### src/rtl/fp_left_normalize_pkg.sv
// Shared FP datapath constants and types for the left normalizer.
package fp_pkg;

  localparam int IN_W   = 50;                 // unnormalized mantissa, bit IN_W-1 is the hidden one
  localparam int MANT_W = 23;                 // output fraction width
  localparam int EXP_W  = 8;                  // biased exponent width
  localparam int BIAS   = 127;
  localparam int LZ_W   = $clog2(IN_W + 1);   // leading-zero count 0..IN_W

  typedef logic [IN_W-1:0]   mant_in_t;
  typedef logic [EXP_W-1:0]  exp_t;
  typedef logic [LZ_W-1:0]   lz_t;
  typedef logic [MANT_W-1:0] frac_t;

  typedef struct packed {
    frac_t mant;
    exp_t  exp;
    logic  guard;
    logic  sticky;
    logic  zero;
  } norm_res_t;

  // Left-shift amount: full leading-zero count, but never push the exponent
  // below 1. An exponent of 0 is already denormal and is not shifted at all.
  // e-1 cannot wrap because the e==0 case is handled first.
  function automatic exp_t norm_shift(lz_t lz, exp_t e);
    exp_t lz_e;
    lz_e = exp_t'(lz);
    if (e == '0)
      return '0;
    else if (lz_e < e - exp_t'(1))
      return lz_e;
    else
      return e - exp_t'(1);
  endfunction

endpackage

### src/rtl/fp_left_normalize_if.sv
// Upstream/downstream valid-ready bundle of the left normalizer.
// master = the environment feeding and draining the block, slave = the block.
interface fp_left_normalize_if;
  import fp_pkg::*;

  logic  in_valid;
  logic  in_ready;
  mant_in_t in_mant;
  exp_t  in_exp;

  logic  out_valid;
  logic  out_ready;
  frac_t out_mant;
  exp_t  out_exp;
  logic  out_guard;
  logic  out_sticky;
  logic  out_zero;

  modport master (
    output in_valid, in_mant, in_exp, out_ready,
    input  in_ready, out_valid, out_mant, out_exp, out_guard, out_sticky, out_zero
  );

  modport slave (
    input  in_valid, in_mant, in_exp, out_ready,
    output in_ready, out_valid, out_mant, out_exp, out_guard, out_sticky, out_zero
  );

endinterface

### src/rtl/fp_left_normalize_lzc.sv
// Combinational leading-zero counter. cnt = W when the input is all zero.
module fp_lzc #(
  parameter int W     = 50,
  parameter int CNT_W = $clog2(W + 1)
) (
  input  logic [W-1:0]     din,
  output logic [CNT_W-1:0] cnt,
  output logic             all_zero
);

  // Scan LSB->MSB so the highest set bit is the last one to win.
  always_comb begin
    cnt      = CNT_W'(W);
    all_zero = 1'b1;
    for (int i = 0; i < W; i++) begin
      if (din[i]) begin
        cnt      = CNT_W'(W - 1 - i);
        all_zero = 1'b0;
      end
    end
  end

endmodule

### src/rtl/fp_left_normalize.sv
// Two-stage left normalizer: stage A captures the beat with its leading-zero
// count, stage B shifts, clamps at the denormal boundary and splits the
// result into fraction/guard/sticky for the rounder.
module fp_left_normalize
  import fp_pkg::*;
(
  input  logic                clk,
  input  logic                rst,
  fp_left_normalize_if.slave  bus
);

  // stage A state
  logic     a_valid_q, a_valid_d;
  mant_in_t a_mant_q,  a_mant_d;
  exp_t     a_exp_q,   a_exp_d;
  lz_t      a_lz_q,    a_lz_d;
  logic     a_zero_q,  a_zero_d;

  // stage B state (drives the outputs directly)
  logic      b_valid_q, b_valid_d;
  norm_res_t res_q,     res_d;

  logic      a_adv, b_adv, in_fire;
  lz_t       lz_in;
  logic      zero_in;
  exp_t      sh, exp_n;
  mant_in_t  m;
  norm_res_t nrm;

  fp_lzc #(.W(IN_W), .CNT_W(LZ_W)) u_lzc (
    .din      (bus.in_mant),
    .cnt      (lz_in),
    .all_zero (zero_in)
  );

  // Stall chain: a stage may move when the one below it is empty or moving.
  always_comb begin
    b_adv   = !b_valid_q || bus.out_ready;
    a_adv   = !a_valid_q || b_adv;
    in_fire = bus.in_valid && a_adv;
  end

  assign bus.in_ready = a_adv;

  // Stage A capture; data holds when nothing is accepted.
  always_comb begin
    a_valid_d = a_valid_q;
    a_mant_d  = a_mant_q;
    a_exp_d   = a_exp_q;
    a_lz_d    = a_lz_q;
    a_zero_d  = a_zero_q;
    if (a_adv) a_valid_d = in_fire;
    if (in_fire) begin
      a_mant_d = bus.in_mant;
      a_exp_d  = bus.in_exp;
      a_lz_d   = lz_in;
      a_zero_d = zero_in;
    end
  end

  // Shift/clamp of the stage A beat. If the clamp stopped short of the
  // leading one, the result is denormal and carries exponent 0.
  always_comb begin
    sh    = norm_shift(a_lz_q, a_exp_q);
    m     = a_mant_q << sh;
    exp_n = a_exp_q - sh;
    nrm   = '0;
    if (a_zero_q) begin
      nrm.zero = 1'b1;
    end else begin
      nrm.mant   = m[IN_W-2 -: MANT_W];
      nrm.guard  = m[IN_W-2-MANT_W];
      nrm.sticky = |m[IN_W-3-MANT_W:0];
      nrm.exp    = m[IN_W-1] ? exp_n : '0;
    end
  end

  // Stage B load; result registers only change when a new beat moves in,
  // so the outputs stay stable while stalled.
  always_comb begin
    b_valid_d = b_valid_q;
    res_d     = res_q;
    if (b_adv) b_valid_d = a_valid_q;
    if (b_adv && a_valid_q) res_d = nrm;
  end

  // Pipeline registers; reset drops any in-flight beats.
  always_ff @(posedge clk) begin
    if (rst) begin
      a_valid_q <= 1'b0;
      a_mant_q  <= '0;
      a_exp_q   <= '0;
      a_lz_q    <= '0;
      a_zero_q  <= 1'b0;
      b_valid_q <= 1'b0;
      res_q     <= '0;
    end else begin
      a_valid_q <= a_valid_d;
      a_mant_q  <= a_mant_d;
      a_exp_q   <= a_exp_d;
      a_lz_q    <= a_lz_d;
      a_zero_q  <= a_zero_d;
      b_valid_q <= b_valid_d;
      res_q     <= res_d;
    end
  end

  assign bus.out_valid  = b_valid_q;
  assign bus.out_mant   = res_q.mant;
  assign bus.out_exp    = res_q.exp;
  assign bus.out_guard  = res_q.guard;
  assign bus.out_sticky = res_q.sticky;
  assign bus.out_zero   = res_q.zero;

endmodule

### src/flat_wrapper.sv
// flat-port wrapper written by rule: the top's interface ports become plain ports
module fp_left_normalize_flat import fp_pkg::*;
  (clk, rst, bus_in_valid, bus_in_mant, bus_in_exp, bus_out_ready, bus_in_ready, bus_out_valid, bus_out_mant, bus_out_exp, bus_out_guard, bus_out_sticky, bus_out_zero);
  fp_left_normalize_if bus_i ();
  input  logic clk;
  input  logic rst;
  input wire logic [$bits(bus_i.in_valid)-1:0] bus_in_valid;
  input wire logic [$bits(bus_i.in_mant)-1:0] bus_in_mant;
  input wire logic [$bits(bus_i.in_exp)-1:0] bus_in_exp;
  input wire logic [$bits(bus_i.out_ready)-1:0] bus_out_ready;
  output wire logic [$bits(bus_i.in_ready)-1:0] bus_in_ready;
  output wire logic [$bits(bus_i.out_valid)-1:0] bus_out_valid;
  output wire logic [$bits(bus_i.out_mant)-1:0] bus_out_mant;
  output wire logic [$bits(bus_i.out_exp)-1:0] bus_out_exp;
  output wire logic [$bits(bus_i.out_guard)-1:0] bus_out_guard;
  output wire logic [$bits(bus_i.out_sticky)-1:0] bus_out_sticky;
  output wire logic [$bits(bus_i.out_zero)-1:0] bus_out_zero;
  assign bus_i.in_valid = bus_in_valid;
  assign bus_i.in_mant = bus_in_mant;
  assign bus_i.in_exp = bus_in_exp;
  assign bus_i.out_ready = bus_out_ready;
  assign bus_in_ready = bus_i.in_ready;
  assign bus_out_valid = bus_i.out_valid;
  assign bus_out_mant = bus_i.out_mant;
  assign bus_out_exp = bus_i.out_exp;
  assign bus_out_guard = bus_i.out_guard;
  assign bus_out_sticky = bus_i.out_sticky;
  assign bus_out_zero = bus_i.out_zero;
  fp_left_normalize u_core (.clk(clk), .rst(rst), .bus(bus_i));
endmodule
### config.mk
export PLATFORM = asap7
export DESIGN_NAME = fp_left_normalize_flat
export DESIGN_NICKNAME = d
export VERILOG_FILES = /design/src/rtl/fp_left_normalize_pkg.sv /design/src/rtl/fp_left_normalize_if.sv /design/src/rtl/fp_left_normalize_lzc.sv /design/src/rtl/fp_left_normalize.sv /design/src/flat_wrapper.sv
export SDC_FILE = /design/constraint.sdc
export NUM_CORES = 1
export LEC_CHECK = 0
export BUFFER_PORTS_ARGS = -buffer_cell BUFx2_ASAP7_75t_R
export CORE_ASPECT_RATIO = 0.6
export CORE_MARGIN = 0.75
export CORE_UTILIZATION = 62
export CORNER = BC
export CTS_BUF_LIST = BUFx8_ASAP7_75t_R
export DETAILED_ROUTE_END_ITERATION = 10
export GPL_TIMING_DRIVEN = 0
export PLACE_DENSITY = 0.89
export SLEW_MARGIN = 20
export SYNTH_ARGS = -nofsm -noshare
export SYNTH_HDL_FRONTEND = slang
export SYNTH_SLANG_ARGS = --single-unit
export TNS_END_PERCENT = 1
### constraint.sdc
# times in ps, capacitances in fF
create_clock -name clk -period 570 [get_ports clk]
set_input_delay 114 -clock clk [delete_from_list [all_inputs] [get_ports clk]]
set_output_delay 114 -clock clk [all_outputs]
set_load 0.5 [all_outputs]
==> impl_metrics.json, run 1 <==
{
  "arrival_ps": 524,
  "vdd_drop_max_uv": 2650,
  "drt_first_pass_iters": 4,
  "worstPathRequired_ps": 603,
  "layout_min_cycle_time_ps": 491,
  "m2_length_um": 1320,
  "drt-wirelength-per-cell_um": 2.87,
  "synth.distinct_cells": 43,
  "clk_pin_slew_ps": 16,
  "initial_core_util_pct": 62.7,
  "worstSetupStartpointType": "register",
  "cts_buffer_depth": 2,
  "fmax_mhz": 2040,
  "drc": 0,
  "worst-path-stages": 21,
  "rr_worst_depth": 21,
  "diodes": 0,
  "ys_seq_area_share_pct": 21.7,
  "die_area_um2": 267,
  "hold_buffers": 0,
  "drive_gt1_share_pct": 41.3,
  "clock_sinks": 101,
  "hold_path.class": "register to register",
  "grt_pass1_wl_um": 5760,
  "fp.dieW_um": 20.6,
  "avgSynthCellArea_um2": 0.117,
  "ios": 98,
  "final_util_pct": 68.2,
  "finalNonFillerCells": 1355,
  "grtUsageTotal_pct": 17.2,
  "status": "finished, final reports clean",
  "worstMarginPinSlew_ps": 78.1,
  "skew_ps": 4.59,
  "gp_congestion": 0.708,
  "ctsHtreeMaxLevel": 3,
  "setup_viol": 0,
  "viasPerCell": 9.41,
  "ant_nets": 0,
  "die_y_um": 13.0,
  "cts_buffers": 9,
  "layout_commonest_cell": "BUFx2",
  "worstPathMaxFanout": 10,
  "routed-wl-m3_um": 1550,
  "wl_um": 3890,
  "critPathSlowestCell": "DFFHQNx1",
  "postCtsSetupRepairBufs": 0,
  "powerDensity_mw_per_mm2": 6240,
  "clock_latency_ps": 46,
  "cts_resized": 0,
  "cpMostUsedCell": "FAx1",
  "critPathBufInv": 7,
  "fin_setup_tns_ps": 0,
  "synth_area_um2": 136,
  "clock-root-buffer": "BUFx8",
  "io_buffers": 97,
  "num_rows": 42,
  "ys_ff_latch": 101,
  "layout_common_cells": "BUFx2 (197), AO21x1 (166), OA211x2 (145)",
  "crit_chain": "BUFx6f, AND4x2, XNOR2x1, AOI21x1, OA31x2, OR3x1, OA211x2, AO21x2, INVx2, BUFx2, BUFx2, FAx1, INVx1, FAx1, INVx1, FAx1, INVx1, FAx1, XOR2x2, OR3x1, OAI22x1",
  "via_count": 12744,
  "syn_nets": 1225,
  "n_fill_cell": 1183,
  "crit_family": "buffers and inverters",
  "leakagePower_uw": 0.0906,
  "rsz0062_at_grt": "no",
  "cp-end-kind": "register",
  "slew_viol_final": 0,
  "hpwlAfterDp_um": 3220,
  "cts_tree": "built",
  "maxSlewHeadroom_pct": 75.6,
  "coreArea_um2": 216,
  "min_path_cells": 1,
  "wl_m4_um": 894,
  "hold_violations": 0,
  "post-route-period-util_pct": 86.2,
  "max_stage_delay_ps": 40,
  "dpl.cell_count": 1339,
  "drtIter0Drc": 590,
  "grt_pass1_vias": 10887,
  "maxCapViolations": 0,
  "final_nets": 1333,
  "gr-total-overflow": 0,
  "yosysWarnings": 1,
  "synthCells": 1158,
  "area_delta_synth_final_pct": 8.75,
  "path_class": "register to register",
  "grt_max_degree": 17
}
## area by class of cell
cell class / count / area [µm²] / share of cell area, %
Buffer: 119 / 9.51 / 6.45
Clock buffer: 11 / 1.92 / 1.31
Clock inverter: 5 / 0.408 / 0.277
Inverter: 133 / 5.83 / 3.96
Multi-Input combinational cell: 805 / 90.8 / 61.6
Sequential cell: 101 / 29.5 / 20.0
Tap cell: 84 / 2.45 / 1.66
Timing Repair Buffer: 97 / 7.07 / 4.80
## path summary, 6_finish.rpt
kind                          from                     to  slack, ps
max              u_core.a_exp_q[0]  u_core.bus.out_exp[6]         79
max reg2reg      u_core.a_exp_q[0]  u_core.bus.out_exp[6]         79
min reg2reg  u_core.bus.out_exp[7]  u_core.bus.out_exp[7]         36
min          u_core.bus.out_exp[7]  u_core.bus.out_exp[7]         36
## layer usage
metal / part of all wire (%) / vias up / GRT usage [%]
M1: - / 4552 / -
M6: 0.93 / 2 / 0.354
M5: 2.0 / 31 / 2.57
M2: 34 / 6477 / 43.6
M7: 0.15 / - / 0.263
M4: 23 / 155 / 9.76
M3: 40 / 1527 / 28.2
## where the power goes
group	switching (µW)	internal, µW
registers	15.2	291
logic	218	205
clock network	98.5	92.2
total	331	588
## synthesized netlist by cell type, drive strengths merged
cell type	count	area share, %
AND4	9	0.69
OR3	88	5.7
DFFHQN	101	22
NOR3	1	0.12
AO21	168	11
NOR2	37	2.4
AOI211	15	1.9
OR5	3	0.26
AOI221	49	7.4
BUF	119	7.0
OR4	11	0.83
XOR2	1	0.12
AO22	1	0.097
AND3	17	1.2
INV	133	4.3
AO211	1	0.17
OA31	3	0.48
NAND3	1	0.12
AO31	4	0.69
OAI22	11	1.2
FA	5	0.75
OR2	27	1.7
AOI21	14	1.2
XNOR2	5	0.60
AO221	50	5.4
OAI21	10	0.86
OA221	1	0.17
AO32	8	0.69
OA211	145	12
OA22	4	0.43
OA222	5	0.65
AND2	32	2.1
OA21	61	4.6
NAND2	18	1.2
## metrics by stage
step                setup WS (ps)  power (µW)  hold WS [ps]  instance area [µm²]
finish                       78.6         920          35.8                  147
global route                 59.5         937          37.3                  147
CTS                          84.9         910          35.9                  147
detailed placement           89.1         727          35.7                  145
global placement             94.5         723          35.4                  145
floorplan                     123         656          34.4                  136
## sequential cells by signal, summed over array words and instances, names as in the netlist
name	count
u_core.bus.out_exp	8
u_core.bus.out_sticky	1
u_core.bus.out_valid	1
u_core.a_zero_q	1
u_core.a_lz_q	6
u_core.a_exp_q	8
u_core.a_valid_q	1
u_core.a_mant_q	50
u_core.bus.out_guard	1
u_core.bus.out_zero	1
u_core.bus.out_mant	23
## worst reg2reg max path: stages (launching register included)
cell and delay (ps):
DFFHQNx1 40, BUFx6f 18, AND4x2 32, XNOR2x1 28, AOI21x1 11, OA31x2 23
OR3x1 25, OA211x2 29, AO21x2 27, INVx2 14, BUFx2 23, BUFx2 33
FAx1 19, INVx1 16, FAx1 17, INVx1 15, FAx1 16, INVx1 15
FAx1 21, XOR2x2 24, OR3x1 23, OAI22x1 10
## cell families after synthesis
group                    synth area share, %
AND/OR/NAND/NOR                         16.2
adder cells (fa/ha/maj)                0.753
buffers and inverters                   11.3
flip-flops                              21.7
AO/OA/AOI/OAI                           49.3
XOR/XNOR                               0.721
No activity file was read; power rests on OpenSTA's default activity.
==> inputs of run 2 (changes only) <==
Settings changed: GPL_TIMING_DRIVEN 0 to 1, PLACE_DENSITY 0.89 to 0.87.
==> impl_metrics.json, run 2 (synthesis gave the netlist of run 1 again) <==
{
  "wl_m4_um": 538,
  "top_register": "u_core.a_mant_q",
  "power_switching_uw": 314,
  "num_rows": 42,
  "gr-total-overflow": 0,
  "clock_sinks": 101,
  "cts_tree": "built",
  "maxSlewHeadroom_pct": 45.5,
  "gp_congestion": 0.624,
  "layout_common_cells": "AO21x1 (166), OA211x2 (145), INVx1 (133)",
  "hold_path.class": "register to register",
  "hold_slack_ps": 35.9,
  "ant_nets": 0,
  "slew_viol_final": 0,
  "cts_resized": 0,
  "drt_first_pass_iters": 5,
  "arrival_ps": 533,
  "switching_share_pct": 35.0,
  "worstPathRequired_ps": 601,
  "area_delta_synth_final_pct": 3.46,
  "worstMarginPinSlew_ps": 174,
  "viasPerCell": 9.45,
  "routed-wl-m3_um": 1530,
  "post-route-period-util_pct": 88.1,
  "maxCapViolations": 0,
  "ios": 98,
  "cts_buffers": 9,
  "status": "finished, final reports clean",
  "grt_pass1_vias": 10184,
  "fmax_mhz": 1990,
  "die_y_um": 13.0,
  "hold_violations": 0,
  "clk_pin_slew_ps": 15,
  "clock-root-buffer": "BUFx8",
  "via_count": 11896,
  "rrSetupSlack_ps": 68,
  "coreArea_um2": 216,
  "pwr-share-comb_pct": 44.2,
  "fin_setup_tns_ps": 0,
  "drive_gt1_share_pct": 36.5,
  "intPower_uw": 582,
  "path_class": "register to register",
  "io_buffers": 97,
  "initial_core_util_pct": 62.7,
  "ctsHtreeMaxLevel": 3,
  "die_area_um2": 267,
  "worstSetupStartpointType": "register",
  "n_fill_cell": 1153,
  "grtUsageTotal_pct": 14.8,
  "largest_register_ffs": 50,
  "grt_pass1_wl_um": 5150,
  "m2_length_um": 1180,
  "rsz0062_at_grt": "no",
  "wl_um": 3320,
  "clock_latency_ps": 44,
  "postCtsSetupRepairBufs": 0,
  "hold_buffers": 0,
  "worstPathMaxFanout": 56,
  "grt_max_degree": 84,
  "drc": 0,
  "p_seq_share_pct": 34.3,
  "diodes": 0,
  "cp-end-kind": "register",
  "cts_buffer_depth": 2,
  "skew_ps": 3.61,
  "p_clk_share_pct": 21.5,
  "vdd_drop_max_uv": 2340,
  "fp.dieW_um": 20.6,
  "layout_min_cycle_time_ps": 502,
  "p_total_uw": 896,
  "final_nets": 1237,
  "drt-wirelength-per-cell_um": 2.63,
  "layout_commonest_cell": "AO21x1",
  "hpwlAfterDp_um": 2460,
  "drtIter0Drc": 489,
  "setup_viol": 0,
  "powerDensity_mw_per_mm2": 6390,
  "leakagePower_uw": 0.0835
}
-- run 2: metrics by stage --
stage	utilization [%]	worst slack [ps]	std cells	instance area, µm²
2_1_floorplan	-	123	1158	136
3_5_place_dp	63.8	76.7	1243	138
3_3_place_gp	63.8	85.9	1243	138
4_1_cts	64.9	70.2	1259	140
6_report	64.9	67.6	1259	140
5_1_grt	64.9	51.3	1259	140
-- run 2: power by group through the flow --
stage	combinational [µW]	clock [µW]	sequential [µW]
floorplan	344	0	312
global placement	386	0	315
detailed placement	389	0	315
CTS	391	193	307
global route	408	200	308
finish	396	192	307
-- run 2: final timing paths --
path	start	end	depth (start not counted)
setup / recovery	u_core.a_exp_q[0]	u_core.bus.out_exp[2]	15
hold reg to reg	u_core.bus.out_exp[3]	u_core.bus.out_exp[3]	1
hold / removal	u_core.bus.out_exp[3]	u_core.bus.out_exp[3]	1
setup reg to reg	u_core.a_exp_q[0]	u_core.bus.out_exp[2]	15
-- run 2: worst max-delay path: stages (launching register included) --
cell and delay [ps]:
DFFHQNx1 60, AND4x2 41, XNOR2x1 28, AO21x1 21, AO31x2 19, AO31x2 18
BUFx6f 22, AO21x2 47, INVx2 14, BUFx3 36, OA211x2 46, AO21x1 19
OA21x2 20, AO21x2 21, OA221x2 37, OAI22x1 18
-- run 2: area by class of cell --
| cell class | count | area [µm²] | share of cell area [%] |
|---|---|---|---|
| Clock buffer | 12 | 2.10 | 1.50 |
| Clock inverter | 4 | 0.262 | 0.187 |
| Timing Repair Buffer | 120 | 9.37 | 6.68 |
| Inverter | 133 | 5.83 | 4.16 |
| Multi-Input combinational cell | 805 | 90.8 | 64.7 |
| Sequential cell | 101 | 29.5 | 21.0 |
| Tap cell | 84 | 2.45 | 1.75 |
-- run 2: metal layers --
layer  up-vias  share of wire, %  track usage (%)
M2        6190                36             36.6
M3        1238                46             28.1
M1        4360                 -                -
M6           0                 0                0
M4         106                16             4.63
M7           -                 0                0
M5           2               2.2             2.48
==> inputs of run 3 (changes only) <==
==> constraint.sdc (replaced) <==
# times in ps, capacitances in fF
create_clock -name clk -period 560 [get_ports clk]
set_input_delay 112 -clock clk [delete_from_list [all_inputs] [get_ports clk]]
set_output_delay 112 -clock clk [all_outputs]
set_load 1 [all_outputs]
==> impl_metrics.json, run 3 (synthesis gave the netlist of run 1 again) <==
{
  "regToRegStartpoint": "u_core.a_exp_q[0]",
  "clk_pin_slew_ps": 17,
  "switching_share_pct": 36.7,
  "fin_setup_tns_ps": 0,
  "p_clk_share_pct": 21.1,
  "cp-end-kind": "register",
  "fmax_mhz": 1950,
  "hold_slack_ps": 36.0,
  "layout_min_cycle_time_ps": 512,
  "cts_tree": "built",
  "final_nets": 1237,
  "slew_viol_final": 0,
  "drt-wirelength-per-cell_um": 2.59,
  "viasPerCell": 9.44,
  "status": "finished, final reports clean",
  "hp-start": "u_core.bus.out_exp[3]",
  "vdd_drop_max_uv": 2300,
  "top_register": "u_core.a_mant_q",
  "worstMarginPinSlew_ps": 183,
  "grtUsageTotal_pct": 14.6,
  "path_class": "register to register",
  "worstPathMaxFanout": 21,
  "crit_family": "adder cells",
  "fp.dieW_um": 20.6,
  "maxCapViolations": 0,
  "drtIter0Drc": 536,
  "wl_um": 3260,
  "p_total_uw": 909,
  "layout_common_cells": "AO21x1 (166), OA211x2 (145), INVx1 (132)",
  "n_fill_cell": 1147,
  "ctsHtreeMaxLevel": 3,
  "pwr-share-comb_pct": 44.5,
  "finalInstanceArea_um2": 140,
  "m2_length_um": 1130,
  "coreArea_um2": 216,
  "hold_violations": 0,
  "rsz0062_at_grt": "no",
  "final_util_pct": 64.8,
  "max_stage_delay_ps": 60,
  "postCtsSetupRepairBufs": 0,
  "min_path_cells": 1,
  "drive_gt1_share_pct": 36.6,
  "layout_commonest_cell": "AO21x1",
  "rr_worst_depth": 20,
  "ios": 98,
  "leakagePower_uw": 0.0833,
  "r2r-end": "u_core.bus.out_exp[6]",
  "ant_nets": 0,
  "powerDensity_mw_per_mm2": 6490,
  "diodes": 0,
  "hold_buffers": 0,
  "worstPathRequired_ps": 592,
  "grt_pass1_wl_um": 5080,
  "io_buffers": 97,
  "power_switching_uw": 333,
  "drc": 0,
  "grt_max_degree": 84,
  "clock_latency_ps": 45,
  "gr-total-overflow": 0,
  "setup_viol": 0,
  "min_to": "u_core.bus.out_exp[3]",
  "clock-root-buffer": "BUFx8",
  "post-route-period-util_pct": 91.5,
  "cts_buffers": 9,
  "cts_buffer_depth": 2,
  "routed-wl-m3_um": 1470,
  "initial_core_util_pct": 62.7,
  "rrSetupSlack_ps": 48,
  "critPathBufInv": 5,
  "via_count": 11887,
  "arrival_ps": 545,
  "worstSetupStartpointType": "register",
  "intPower_uw": 576,
  "wl_m4_um": 593,
  "cts_resized": 0,
  "skew_ps": 4.15,
  "largest_register_ffs": 50,
  "crit_chain": "AND4x2, AND2x2, XNOR2x2, OA22x2, AO31x2, AO21x1, NAND2x1, INVx1, FAx1, INVx1, FAx1, INVx1, FAx1, INVx1, FAx1, INVx1, FAx1, XOR2x2, OR3x1, OAI22x1",
  "critPathSlowestCell": "DFFHQNx1",
  "drt_first_pass_iters": 6,
  "die_y_um": 13.0,
  "postPlaceCellArea_um2": 138,
  "hold_path.class": "register to register",
  "grt_pass1_vias": 9949,
  "clock_sinks": 101,
  "gp_congestion": 0.627,
  "maxSlewHeadroom_pct": 42.8,
  "p_seq_share_pct": 34.4,
  "die_area_um2": 267,
  "hpwlAfterDp_um": 2450,
  "num_rows": 42,
  "area_delta_synth_final_pct": 3.37
}
==> run 3: layout make-up <==
type,instances,area (µm²),area share (%)
flip-flops and latches,101,29.5,21.0
clock buffers,9,1.57,1.12
multi-input cells,805,90.8,64.8
repair buffers,120,9.32,6.65
inverters,133,5.83,4.16
well taps,84,2.45,1.75
clock inverters,7,0.714,0.510
==> run 3: worst max path at each step <==
stage                      start                     to  cells past startpoint
6_report       u_core.a_exp_q[0]  u_core.bus.out_exp[6]                     20
5_1_grt        u_core.a_exp_q[0]  u_core.bus.out_exp[6]                     20
4_1_cts        u_core.a_exp_q[0]  u_core.bus.out_exp[6]                     20
3_5_place_dp   u_core.a_exp_q[0]  u_core.bus.out_exp[6]                     20
3_3_place_gp   u_core.a_exp_q[0]  u_core.bus.out_exp[6]                     20
2_1_floorplan  u_core.a_exp_q[1]  u_core.bus.out_exp[6]                     21
==> run 3: layer usage <==
layer,global-route usage (%),part of all wire [%]
M2,37.1,35
M3,26.8,45
M4,5.07,18
M5,2.27,2.0
M6,0,0.21
M7,0,0
==> run 3: through the flow <==
stage | setup slack (ps) | cells
final | 47.5 | 1259
after global routing | 32.9 | 1259
after CTS | 48.4 | 1259
after detailed placement | 55.2 | 1243
after global placement | 63.8 | 1243
after floorplan | 113 | 1158
==> run 3: power by group through the flow <==
stage	Clock (µW)	Combinational, µW	Sequential, µW
after global routing	201	418	313
after floorplan	0	351	317
final	192	405	312
after detailed placement	0	398	321
after CTS	193	399	312
after global placement	0	395	321
